--- src/rtl/uart_pkg.sv ---
// Shared UART definitions.
//   BBITS_DEF / FBITS_DEF / OBITS_DEF : default (and maximum) widths of the
//                                       integer divisor, fractional divisor and
//                                       oversampling-ratio fields.
//   OSR_DEFAULT                       : customary oversampling ratio.
//   cfg_t                             : divisor/ratio configuration, used as the
//                                       shadow register of the baud generator.
//   cfg_illegal()                     : 1 when a configuration cannot produce ticks.
package uart_pkg;

  localparam int BBITS_DEF   = 16;
  localparam int FBITS_DEF   = 4;
  localparam int OBITS_DEF   = 5;
  localparam int OSR_DEFAULT = 16;

  // Fields are sized at the package widths; narrower instances zero-extend.
  typedef struct packed {
    logic [BBITS_DEF-1:0] dvsr_int;
    logic [FBITS_DEF-1:0] dvsr_frac;
    logic [OBITS_DEF-1:0] osr;
  } cfg_t;

  function automatic logic cfg_illegal(input cfg_t cfg);
    return (cfg.dvsr_int < BBITS_DEF'(2)) || (cfg.osr < OBITS_DEF'(2));
  endfunction

endpackage

--- src/rtl/frac_tim.sv ---
// Reloadable down-counter with optional fractional accumulator.
// alarm is high while the count is zero. When alarm and en are both high
// the counter reloads with period_int + carry - 1, where carry comes from the
// fractional accumulator (acc + period_frac).
// Optional feature macro: BAUD_GEN_FRAC_EN (accumulator present when defined;
// otherwise every period is exactly period_int clocks).
// Ports:
//   clk, rst     : clock, synchronous active-high reset (count and acc to 0)
//   load         : reload count with load_int-1, clear accumulator
//   en           : advance (decrement, or reload on alarm); hold when low
//   load_int     : integer period used by load
//   period_int   : integer period used by alarm reloads
//   period_frac  : fractional period increment (1/2^FBITS clock)
//   alarm        : count is zero
module frac_tim #(
  parameter int BBITS = 16,
  parameter int FBITS = 4
) (
  input  logic             clk,
  input  logic             rst,
  input  logic             load,
  input  logic             en,
  input  logic [BBITS-1:0] load_int,
  input  logic [BBITS-1:0] period_int,
  input  logic [FBITS-1:0] period_frac,
  output logic             alarm
);

  logic [BBITS-1:0] cnt;
  logic             carry;

`ifdef BAUD_GEN_FRAC_EN
  logic [FBITS-1:0] acc;
  logic [FBITS-1:0] acc_nxt;

  assign {carry, acc_nxt} = {1'b0, acc} + {1'b0, period_frac};

  always_ff @(posedge clk) begin
    if (rst || load) begin
      acc <= '0;
    end else if (en && alarm) begin
      acc <= acc_nxt;
    end
  end
`else
  logic unused_frac;
  assign unused_frac = ^period_frac;
  assign carry       = 1'b0;
`endif

  assign alarm = (cnt == '0);

  // Max period is 2^BBITS (int all ones plus carry), so period-1 fits in BBITS.
  always_ff @(posedge clk) begin
    if (rst) begin
      cnt <= '0;
    end else if (load) begin
      cnt <= load_int - 1'b1;
    end else if (en) begin
      if (alarm) begin
        cnt <= period_int - 1'b1 + BBITS'(carry);
      end else begin
        cnt <= cnt - 1'b1;
      end
    end
  end

endmodule

--- src/rtl/baud_gen_frac.sv ---
// Fractional baud / oversampling tick generator for the UART.
// Produces os_tick with an average period of dvsr_int + dvsr_frac/2^FBITS
// clocks, bd_tick on the last oversampling tick of each bit and mid_tick on
// the mid-bit oversampling tick. restart realigns all phase state.
// Optional feature macro: BAUD_GEN_FRAC_EN (fractional accumulator; when
// undefined dvsr_frac is ignored and every period is exactly dvsr_int).
// Parameters must not exceed the uart_pkg default widths.
// Ports:
//   clk, rst   : clock, synchronous active-high reset
//   en         : run enable; counters hold and ticks are 0 while low
//   restart    : reload configuration and zero all phase state
//   dvsr_int   : integer clocks per oversampling tick (2..2^BBITS-1)
//   dvsr_frac  : fractional clocks per oversampling tick
//   osr        : oversampling ticks per bit (2..2^OBITS-1)
//   os_tick    : oversampling pulse
//   mid_tick   : mid-bit oversampling pulse
//   bd_tick    : last oversampling pulse of each bit
//   cfg_err    : shadowed configuration illegal; ticks forced 0
module baud_gen_frac
  import uart_pkg::*;
#(
  parameter int BBITS = BBITS_DEF,
  parameter int FBITS = FBITS_DEF,
  parameter int OBITS = OBITS_DEF
) (
  input  logic             clk,
  input  logic             rst,
  input  logic             en,
  input  logic             restart,
  input  logic [BBITS-1:0] dvsr_int,
  input  logic [FBITS-1:0] dvsr_frac,
  input  logic [OBITS-1:0] osr,
  output logic             os_tick,
  output logic             mid_tick,
  output logic             bd_tick,
  output logic             cfg_err
);

  cfg_t             shadow;
  cfg_t             cfg_in;
  logic             shadow_load;
  logic             alarm;
  logic [BBITS-1:0] sh_int;
  logic [FBITS-1:0] sh_frac;
  logic [OBITS-1:0] sh_osr;
  logic [OBITS-1:0] osr_last;
  logic [OBITS-1:0] osr_mid;
  logic [OBITS-1:0] ph;

  always_comb begin
    cfg_in           = '0;
    cfg_in.dvsr_int  = BBITS_DEF'(dvsr_int);
    cfg_in.dvsr_frac = FBITS_DEF'(dvsr_frac);
    cfg_in.osr       = OBITS_DEF'(osr);
  end

  // Level-based load: any idle (en=0) cycle picks up the current inputs.
  assign shadow_load = rst | restart | ~en;

  always_ff @(posedge clk) begin
    if (shadow_load) begin
      shadow <= cfg_in;
    end
  end

  always_ff @(posedge clk) begin
    if (rst) begin
      cfg_err <= 1'b0;
    end else if (shadow_load) begin
      cfg_err <= cfg_illegal(cfg_in);
    end
  end

  assign sh_int  = shadow.dvsr_int[BBITS-1:0];
  assign sh_frac = shadow.dvsr_frac[FBITS-1:0];
  assign sh_osr  = shadow.osr[OBITS-1:0];

  // The counter loads from the raw input on restart because the shadow is
  // being written in that same cycle.
  frac_tim #(
    .BBITS (BBITS),
    .FBITS (FBITS)
  ) u_tim (
    .clk         (clk),
    .rst         (rst),
    .load        (restart),
    .en          (en & ~cfg_err),
    .load_int    (dvsr_int),
    .period_int  (sh_int),
    .period_frac (sh_frac),
    .alarm       (alarm)
  );

  assign os_tick  = en & ~restart & ~cfg_err & alarm;
  assign osr_last = sh_osr - 1'b1;
  assign osr_mid  = (sh_osr >> 1) - 1'b1;
  assign bd_tick  = os_tick & (ph == osr_last);
  assign mid_tick = os_tick & (ph == osr_mid);

  always_ff @(posedge clk) begin
    if (rst || restart) begin
      ph <= '0;
    end else if (os_tick) begin
      ph <= (ph == osr_last) ? '0 : ph + 1'b1;
    end
  end

endmodule

--- config.mk ---
export PLATFORM = ihp-sg13g2
export DESIGN_NAME = baud_gen_frac
export DESIGN_NICKNAME = d
export VERILOG_FILES = /design/src/rtl/uart_pkg.sv /design/src/rtl/frac_tim.sv /design/src/rtl/baud_gen_frac.sv
export SDC_FILE = /design/constraint.sdc
export NUM_CORES = 1
export LEC_CHECK = 0
export BUFFER_PORTS_ARGS = -buffer_cell sg13g2_buf_2
export CAP_MARGIN = 10
export CORE_MARGIN = 30
export CORE_UTILIZATION = 35
export CTS_CLUSTER_DIAMETER = 150
export DETAILED_ROUTE_END_ITERATION = 10
export GPL_ROUTABILITY_DRIVEN = 0
export GPL_TIMING_DRIVEN = 0
export HOLD_SLACK_MARGIN = 0.08
export PLACE_DENSITY = 0.48
export SYNTH_ARGS = -nofsm -noshare
export SYNTH_HDL_FRONTEND = slang
export SYNTH_HIERARCHICAL = 1
export SYNTH_SLANG_ARGS = --single-unit
--- constraint.sdc ---
create_clock -name clk -period 3.1 [get_ports clk]
set_clock_uncertainty 0.1 [all_clocks]
set_input_delay 0 -clock clk [delete_from_list [all_inputs] [get_ports clk]]
set_output_delay 0 -clock clk [all_outputs]
set_load 0.03 [all_outputs]
==> results of run 1 <==
[area by class of cell]
cell class	instances	area [µm²]	share of cell area
Multi-Input combinational cell	244	2740	0.429
Timing Repair Buffer	66	784	0.123
Clock buffer	9	131	0.0204
Sequential cell	43	2110	0.329
Clock inverter	5	27.2	0.00425
Tie cell	43	312	0.0488
Inverter	8	45.4	0.00709
Buffer	15	249	0.0389
[worst reg2reg max path, stage delays in order (launching register included)]
cell      delay, ps
dfrbpq_1        270
or4_2           260
nor4_2          260
buf_8           140
buf_1           200
nor2b_2         190
nand2_1         150
inv_2            50
buf_1           160
nand3b_1        120
a221oi_1        140
[through the flow]
step	util	std cells	total power [mW]	hold slack, ps
final	0.437	433	1.26	220
after global placement	0.390	381	0.993	98.6
after global routing	0.437	433	1.32	203
after detailed placement	0.395	391	0.995	99.5
after CTS	0.437	433	1.27	208
after floorplan	-	353	0.939	-47.3
[how the worst max path moves through the flow]
stage                      start  endpoint  slack [ps]  cells after the start
floorplan           u_tim/cnt[6]     ph[1]        1480                      8
global placement    u_tim/cnt[0]     ph[3]        1280                      7
detailed placement  u_tim/cnt[0]     ph[1]         940                     10
CTS                 u_tim/cnt[0]   bd_tick         710                     11
global route        u_tim/cnt[0]   bd_tick         500                     11
finish              u_tim/cnt[0]   bd_tick         770                     11
[sequential cells by signal (all words and copies together), names as in the netlist]
| register | count |
|---|---|
| u_tim/cnt | 16 |
| cfg_err | 1 |
| ph | 5 |
| sh_int | 16 |
| sh_osr | 5 |
[cell usage in the layout, fill, tap and decap left out, types with 2 or more instances in the layout]
cell type	instances
a21o_1	2
a21oi_1	28
a221oi_1	11
and2_1	8
and3_1	3
buf_1	13
buf_2	30
buf_4	11
buf_8	7
dfrbpq_1	43
dlygate4sd3_1	28
inv_1	12
mux2_1	28
nand2_1	14
nand2b_1	3
nand3_1	4
nand3b_1	2
nand4_1	7
nor2_1	22
nor2_2	2
nor2b_1	12
nor2b_2	2
nor3_1	18
nor4_1	6
nor4_2	2
o21ai_1	25
or2_1	10
or3_1	3
or4_1	3
or4_2	4
tiehi	43
xnor2_1	8
xor2_1	10
[power by group through the flow]
stage               registers (mW)  clock network [mW]  logic, mW
floorplan                    0.809                   0      0.129
global placement             0.822                   0      0.171
detailed placement           0.822                   0      0.173
CTS                          0.813               0.264      0.195
global route                 0.815               0.286      0.215
finish                       0.813               0.253      0.196
[layer usage]
layer	routed length [µm]	global-route usage	up-vias
Metal1	-	-	1355
Metal2	5890	0.114	1153
Metal3	5640	0.0852	28
Metal4	143	0	0
Metal5	0	0	-
==> summary.md, run 1 <==
| Metric | Value |
|---|---|
| Outcome | completed |
| Clock power share | 0.200 |
| Final worst setup slack | ~770 ps |
| Fin Setup TNS | 0 ps |
| Initial core utilization | 0.353 |
| Initial antenna violation count | 0 |
| WS Path Type | flop to output port |
| Vias in the first global route | about 2700 |
| Final wirelength | roughly 12000 µm |
| Worst skew pair latency | 230 ps |
| Pwr/cell area | around 200 mW/mm² |
| Worst-Margin Slew | roughly 350 ps |
| Fraction of layout cells with a size suffix above 1 | 0.148 |
| TritonCTS buffer count | 9 |
| Reg2Reg Setup Slack | approximately 930 ps |
| Drt drc | 0 |
| Arrival time worst endpoint | around 2200 ps |
| Final hold vios | 0 |
| Sw power | between 0.2 and 0.3 mW |
| Synth Instances | roughly 310 |
| # fillers | ~910 |
| Global-route wire length before repair | about 18000 µm |
| Final setup fails | 0 |
| Post_cts resized | 0 |
| Well-Tap Cells | 0 |
| Nets | between 400 and 500 |
| Row Count | 32 |
| Crit path max-delay cell type | dfrbpq_1 |
| Max_cap viols | 0 |
| Area growth from synthesis to layout | 24.0% |
| RSZ-0062 raised after global routing | false |
| Iter 0 DRT Violations | ~160 |
| Ant. Diodes | 0 |
| Post-Layout Inst Area | 0.00640 mm² |
| Reg-to-Reg End | ph[1] |
| Crit-path max FO | 8 |
| # H-tree levels | 3 |
| Worst path bufs/invs | 5 |
| Drt pass-1 iters | 5 |
| Clk root buf | buf_4 |
| Crit path max-delay family | simple AND/OR/NAND/NOR gates |
| Largest net degree at the start of global routing | 9 |
| Area of the die | around 0.033 mm² |
| CP Cell Sequence | or4_2 > nor4_2 > buf_8 > buf_1 > nor2b_2 > nand2_1 > inv_2 > buf_1 > nand4_1 > nor2b_1 > buf_2 |
| Post-DP HPWL | around 9000 µm |
| Crit. End Element | output port |
| Port bufs | 28 |
| Placed cell area | between 0.005 and 0.006 mm² |
| R2r startpoint | u_tim/cnt[0] |
| Slew Limit Fails | 0 |
| VDD IR max | 0.00214 V |
| Total GRT Usage | 0.0491 |
| Mapped cell area | around 0.0052 mm² |
| Post-route ant nets | 0 |
| Vias per std cell | about 5.9 |
| CTS Sinks | 43 |
| Int Power | about 1.0 mW |
| Relative slew margins | 0.859 |
| CTS tree | built |
| Fin crit share | 0.753 |
| Minimum clock period | ~2300 ps |
| Flop pwr share | 0.644 |
| Reg clk slew, reported paths | about 50 ps |
| Hold path endpoint | sh_int[13] |
| F_max | ~430 MHz |
| Core region area | between 0.01 and 0.015 mm² |
| IO Pins | 33 |
| YS warnings | 4 |
| Setup WS pre-CTS | a little over 900 ps |
| Avg Inst Size Synth | approximately 17 µm² |
| CP dominant cell by count | buf_1 |
| Worst min-delay path startpoint | sh_int[13] |
| Hold Crit Depth | 1 |
| Setup Fix Bufs, Post-CTS | 0 |
| Die span in y | ~180 µm |
| HP Class | flop to flop |
| Die span in x | around 180 µm |
| Net Sw Frac | 0.208 |
| Max Buffers Root-to-Sink | 2 |
| Worst reg2reg path depth | 10 |
| Crit path required time | roughly 3000 ps |
| Routed len/inst | around 27 µm |
| CP max stage delay | between 200 and 300 ps |
| Via count | between 2000 and 3000 |
| Comb power frac | 0.155 |
| Remaining Overflow, GRT | 0 |
| Lkg Pwr | 545 nW |
| Crit path launch type | flop |
| # hold bufs at CTS | 28 |
| Max-fanout violation count | 0 |
Power figures use the tool's default switching activity.
==> run 2: changes to the inputs <==
--- a/config.mk
+++ b/config.mk
@@ -14,7 +14,7 @@
 export GPL_ROUTABILITY_DRIVEN = 0
 export GPL_TIMING_DRIVEN = 0
 export HOLD_SLACK_MARGIN = 0.08
-export PLACE_DENSITY = 0.48
+export PLACE_DENSITY = 0.5
 export SYNTH_ARGS = -nofsm -noshare
 export SYNTH_HDL_FRONTEND = slang
 export SYNTH_HIERARCHICAL = 1
==> constraint.sdc (replaced) <==
create_clock -name clk -period 2.06 [get_ports clk]
set_clock_uncertainty 0.1 [all_clocks]
set_input_delay 0 -clock clk [delete_from_list [all_inputs] [get_ports clk]]
set_output_delay 0 -clock clk [all_outputs]
set_load 0.03 [all_outputs]
==> run 2 against run 1 <==
- sequential share of layout area is 0.13 points lower
- final area is 0.74% higher
- highest routed layer unchanged
- critical path type unchanged
- core utilization is 0.32 points higher
- non-clock buffer count is 4 higher
- wire length hardly changed
==> summary.md, run 2 (synthesized netlist as in run 1, its figures left out) <==
| Metric | Value |
|---|---|
| Outcome | completed |
| Crit. End Element | output port |
| HP Class | flop to flop |
| CTS Sinks | between 40 and 50 |
| Routed len/inst | ~27 µm |
| Crit-path max FO | 8 |
| Nets | around 460 |
| Fin crit share | 0.949 |
| Row Count | 32 |
| Global-route wire length before repair | around 18000 µm |
| Vias per std cell | 5.70 |
| Largest net degree at the start of global routing | 9 |
| Crit path required time | approximately 2000 ps |
| # H-tree levels | 3 |
| Ant. Diodes | 0 |
| IO Pins | 33 |
| Worst skew pair latency | between 200 and 250 ps |
| Net Sw Frac | 0.207 |
| Critical Path Start | u_tim/cnt[1] |
| Final hold vios | 0 |
| TritonCTS buffer count | 9 |
| # fillers | between 900 and 1000 |
| Slew Limit Fails | 0 |
| Core region area | between 0.01 and 0.015 mm² |
| Initial core utilization | 0.353 |
| Iter 0 DRT Violations | 94 |
| Arrival time worst endpoint | approximately 1900 ps |
| Most frequent cells in the layout | tiehi (43), dfrbpq_1 (39), buf_2 (31) |
| Reg clk slew, reported paths | 50 ps |
| Minimum clock period | about 2000 ps |
| Max Buffers Root-to-Sink | 2 |
| Final setup fails | 0 |
| Drt drc | 0 |
| Remaining Overflow, GRT | 0 |
| Die span in y | 181 µm |
| Reg2Reg Setup Slack | between 100 and 150 ps |
| F_max | slightly above 500 MHz |
| Flop pwr share | 0.645 |
| Max_cap viols | 0 |
| Fraction of layout cells with a size suffix above 1 | 0.165 |
| Well-Tap Cells | 0 |
| Max-fanout violation count | 0 |
| Area of the die | ~0.033 mm² |
| Final wirelength | between 10000 and 15000 µm |
| Int Power | around 1.5 mW |
| Worst-Margin Slew | around 360 ps |
| Sw power | roughly 0.39 mW |
| Post-route ant nets | 0 |
| Port bufs | 28 |
| Reg-to-Reg End | ph[3] |
| RSZ-0062 raised after global routing | true |
| Lkg Pwr | 545 nW |
| Fin Setup TNS | 0 ps |
| Via count | 2493 |
| Initial antenna violation count | 0 |
| Post-DP HPWL | approximately 9000 µm |
| Drt pass-1 iters | 4 |
| Clk root buf | buf_4 |
| R2r startpoint | u_tim/cnt[1] |
| Crit path launch type | flop |
| Vias in the first global route | between 2000 and 3000 |
| Total GRT Usage | 0.0478 |
| Die span in x | 181 µm |
| Crit path to | bd_tick |
| Area growth from synthesis to layout | 24.9% |
| Comb power frac | 0.156 |
| Commonest non-fill, non-tap cell in the layout | tiehi |
| Worst reg2reg path depth | 9 |
| Clock power share | 0.199 |
| Final Util | 0.440 |
| VDD IR max | around 0.0040 V |
| WS Path Type | flop to output port |
| CTS tree | built |
| Pwr/cell area | 295 mW/mm² |
| Relative slew margins | 0.858 |
run 2: cell count changes in the layout (fill, tap and decap cells not counted), sizes merged:
cell         delta
buf             +5
dlygate4sd3     -1
run 2: worst max-delay path, stage by stage, from the launching register on:
cell and delay, ps:
dfrbpq_2 220, or4_2 300, nor4_2 200, buf_8 120
buf_4 110, nor2b_2 130, nand2_2 80, inv_2 50
buf_4 110, nand4_1 90, nor2b_1 80, buf_2 130
run 2: power groups by stage:
stage | logic, mW | clock network [mW] | registers (mW)
after floorplan | 0.194 | 0 | 1.22
after global placement | 0.257 | 0 | 1.24
after detailed placement | 0.260 | 0 | 1.24
after CTS | 0.293 | 0.393 | 1.22
after global routing | 0.326 | 0.426 | 1.23
final | 0.297 | 0.379 | 1.22
run 2: how the worst min path moves through the flow:
stage / slack, ps / depth (start not counted) / to / startpoint
global route: 200 / 3 / sh_osr[3] / osr[3]
global placement: 100 / 2 / sh_osr[2] / osr[2]
detailed placement: 100 / 2 / sh_osr[2] / osr[2]
floorplan: -50 / 1 / cfg_err / rst
CTS: 200 / 3 / sh_osr[2] / osr[2]
finish: 220 / 1 / sh_int[12] / sh_int[12]
run 2: per-stage QoR:
stage | cell area, µm² | power, mW | instances | worst slack, ps | hold slack [ps]
floorplan | 5460 | 1.41 | 353 | 441 | -47.3
global placement | 5710 | 1.49 | 381 | 225 | 98.6
detailed placement | 5780 | 1.50 | 391 | -82.7 | 98.6
CTS | 6400 | 1.91 | 433 | 3.69 | 203
global route | 6440 | 1.98 | 437 | -11.8 | 204
finish | 6440 | 1.90 | 437 | 104 | 221
run 2: cell type report:
type,count,area [µm²],share of cell area
Buffer,15,249,0.0386
Clock buffer,9,131,0.0203
Clock inverter,5,27.2,0.00422
Inverter,8,45.4,0.00704
Multi-Input combinational cell,244,2750,0.426
Sequential cell,43,2110,0.328
Tie cell,43,312,0.0484
Timing Repair Buffer,70,820,0.127
run 2: routing by layer:
metal	GRT usage	share of wire	wire, µm
Metal2	0.112	0.53	6170
Metal3	0.0813	0.46	5330
Metal5	0	0	0
Metal4	0.00107	0.016	184
run 2: what timing repair did:
item,4_1_cts,5_1_grt
hold buffers,27,0
endpoints found under the hold margin,39,0
gates resized for setup,4,6
setup endpoints to repair,6,3
pin swaps,1,1
setup buffers,1,4
==> run 3: changes to the inputs <==
--- a/config.mk
+++ b/config.mk
@@ -6,7 +6,7 @@
 export NUM_CORES = 1
 export LEC_CHECK = 0
 export BUFFER_PORTS_ARGS = -buffer_cell sg13g2_buf_2
-export CAP_MARGIN = 10
+export CAP_MARGIN = 20
 export CORE_MARGIN = 30
 export CORE_UTILIZATION = 35
 export CTS_CLUSTER_DIAMETER = 150
==> constraint.sdc (replaced) <==
create_clock -name clk -period 2.06 [get_ports clk]
set_clock_uncertainty 0.1 [all_clocks]
set_input_delay 0.103 -clock clk [delete_from_list [all_inputs] [get_ports clk]]
set_output_delay 0.103 -clock clk [all_outputs]
set_load 0.03 [all_outputs]
==> run 3 against run 2 <==
- critical path depth unchanged
- non-clock buffer count increased by 7
- first-iteration DRC count shrank 5.3%
- largest power group unchanged
- highest routed layer unchanged
==> summary.md, run 3 (synthesized netlist as in run 1, its figures left out) <==
| Metric | Value |
|---|---|
| Outcome | completed |
| TritonCTS buffer count | 9 |
| Crit path required time | 1860 ps |
| Area of the die | roughly 0.033 mm² |
| Port bufs | 28 |
| Die span in x | roughly 180 µm |
| Max-fanout violation count | 0 |
| CTS Sinks | 43 |
| HP Class | input pin to flop |
| Pwr/cell area | 294 mW/mm² |
| Most frequent cells in the layout | tiehi (43), dfrbpq_1 (38), buf_2 (30) |
| F_max | just over 500 MHz |
| Hold Worst Slack | around 160 ps |
| Crit path launch type | flop |
| Initial antenna violation count | 0 |
| Fin Setup TNS | 0 ps |
| Remaining Overflow, GRT | 0 |
| Lkg Pwr | 543 nW |
| Worst skew pair latency | 240 ps |
| Row Count | 32 |
| Iter 0 DRT Violations | between 80 and 90 |
| Vias in the first global route | between 2000 and 3000 |
| Well-Tap Cells | 0 |
| Global-route wire length before repair | approximately 18000 µm |
| Core region area | 0.0146 mm² |
| Final hold vios | 0 |
| Area growth from synthesis to layout | 25.7% |
| Relative slew margins | 0.858 |
| Die span in y | around 180 µm |
| # fillers | about 910 |
| Drt pass-1 iters | 4 |
| Minimum clock period | 1950 ps |
| Nets | 470 |
| Commonest non-fill, non-tap cell in the layout | tiehi |
| Crit-path max FO | 8 |
| Fin crit share | 0.945 |
| Post-DP HPWL | 8950 µm |
| Ant. Diodes | 0 |
| Total GRT Usage | 0.0476 |
| Initial core utilization | 0.353 |
| Via count | between 2000 and 3000 |
| Clk root buf | buf_4 |
| Final wirelength | 11700 µm |
| Slew Limit Fails | 0 |
| Vias per std cell | around 5.6 |
| Reg clk slew, reported paths | 50 ps |
| Worst-Margin Slew | 357 ps |
| Post-route ant nets | 0 |
| Crit. End Element | output port |
| IO Pins | 33 |
| Largest net degree at the start of global routing | 9 |
| Arrival time worst endpoint | between 1500 and 2000 ps |
| RSZ-0062 raised after global routing | false |
| DP Cell Count | ~390 |
| CTS tree | built |
| Final Util | 0.443 |
| Max_cap viols | 0 |
| Non-filler cells in the finished layout | between 400 and 500 |
| Max Buffers Root-to-Sink | 2 |
| # H-tree levels | 3 |
| VDD IR max | between 0.004 and 0.005 V |
| Final setup fails | 0 |
| Routed len/inst | about 26 µm |
| Drt drc | 0 |
| Fraction of layout cells with a size suffix above 1 | 0.162 |
| WS Path Type | flop to output port |
-- run 3: cell count changes in the layout (fill, tap and decap cells not counted) --
cell,change
buf_1,+11
dlygate4sd3_1,-3
buf_4,-2
buf_8,+2
buf_2,-1
dfrbpq_1,-1
dfrbpq_2,+1
-- run 3: power breakdown --
group	switching, mW	internal [mW]
clock	0.210	0.168
sequential	0.0412	1.18
combinational	0.144	0.158
total	0.395	1.51
-- run 3: final cells by class --
| cell class | count | area, µm² | area share |
|---|---|---|---|
| multi-input cells | 244 | 2750 | 0.423 |
| flip-flops and latches | 43 | 2120 | 0.326 |
| repair buffers | 77 | 860 | 0.133 |
| tie cells | 43 | 312 | 0.0481 |
| plain buffers | 15 | 249 | 0.0383 |
| clock buffers | 9 | 131 | 0.0201 |
| inverters | 8 | 45.4 | 0.00699 |
| clock inverters | 5 | 27.2 | 0.00420 |
-- run 3: metrics by stage --
step | area [µm²] | setup slack (ps) | power, mW
floorplan | 5460 | 362 | 1.41
global placement | 5710 | 189 | 1.49
detailed placement | 5780 | -132 | 1.50
CTS | 6380 | 4.40 | 1.91
global route | 6490 | 0.883 | 1.99
finish | 6490 | 114 | 1.90
-- run 3: final timing paths --
| path | slack (ps) | cells past startpoint | startpoint | to |
|---|---|---|---|---|
| max reg2reg | 190 | 9 | u_tim/cnt[1] | ph[3] |
| min | 160 | 4 | restart | ph[4] |
| max | 110 | 11 | u_tim/cnt[1] | bd_tick |
| min reg2reg | 220 | 1 | sh_int[12] | sh_int[12] |
-- run 3: worst max-delay path, cell delays in order, from the launching register on --
cell and delay (ps):
dfrbpq_2 210, or4_2 290, nor4_2 200, buf_8 120
buf_8 80, nor2b_2 120, nand2_2 80, inv_2 50
buf_8 80, nand4_1 80, nor2b_1 80, buf_2 130
-- run 3: per-layer routing --
metal | up-vias | track usage | wire, µm
Metal5 | - | 0 | 0
Metal4 | 0 | 0 | 82
Metal3 | 22 | 0.0810 | 5360
Metal2 | 1106 | 0.112 | 6240
Metal1 | 1379 | - | -
-- run 3: repair_timing --
item / in CTS / in global routing
pin swaps: 1 / 2
setup endpoints to repair: 6 / 1
setup buffers: 3 / 12
hold endpoints to repair: 24 / 0
hold buffers: 24 / 0
gates resized for setup: 8 / 4
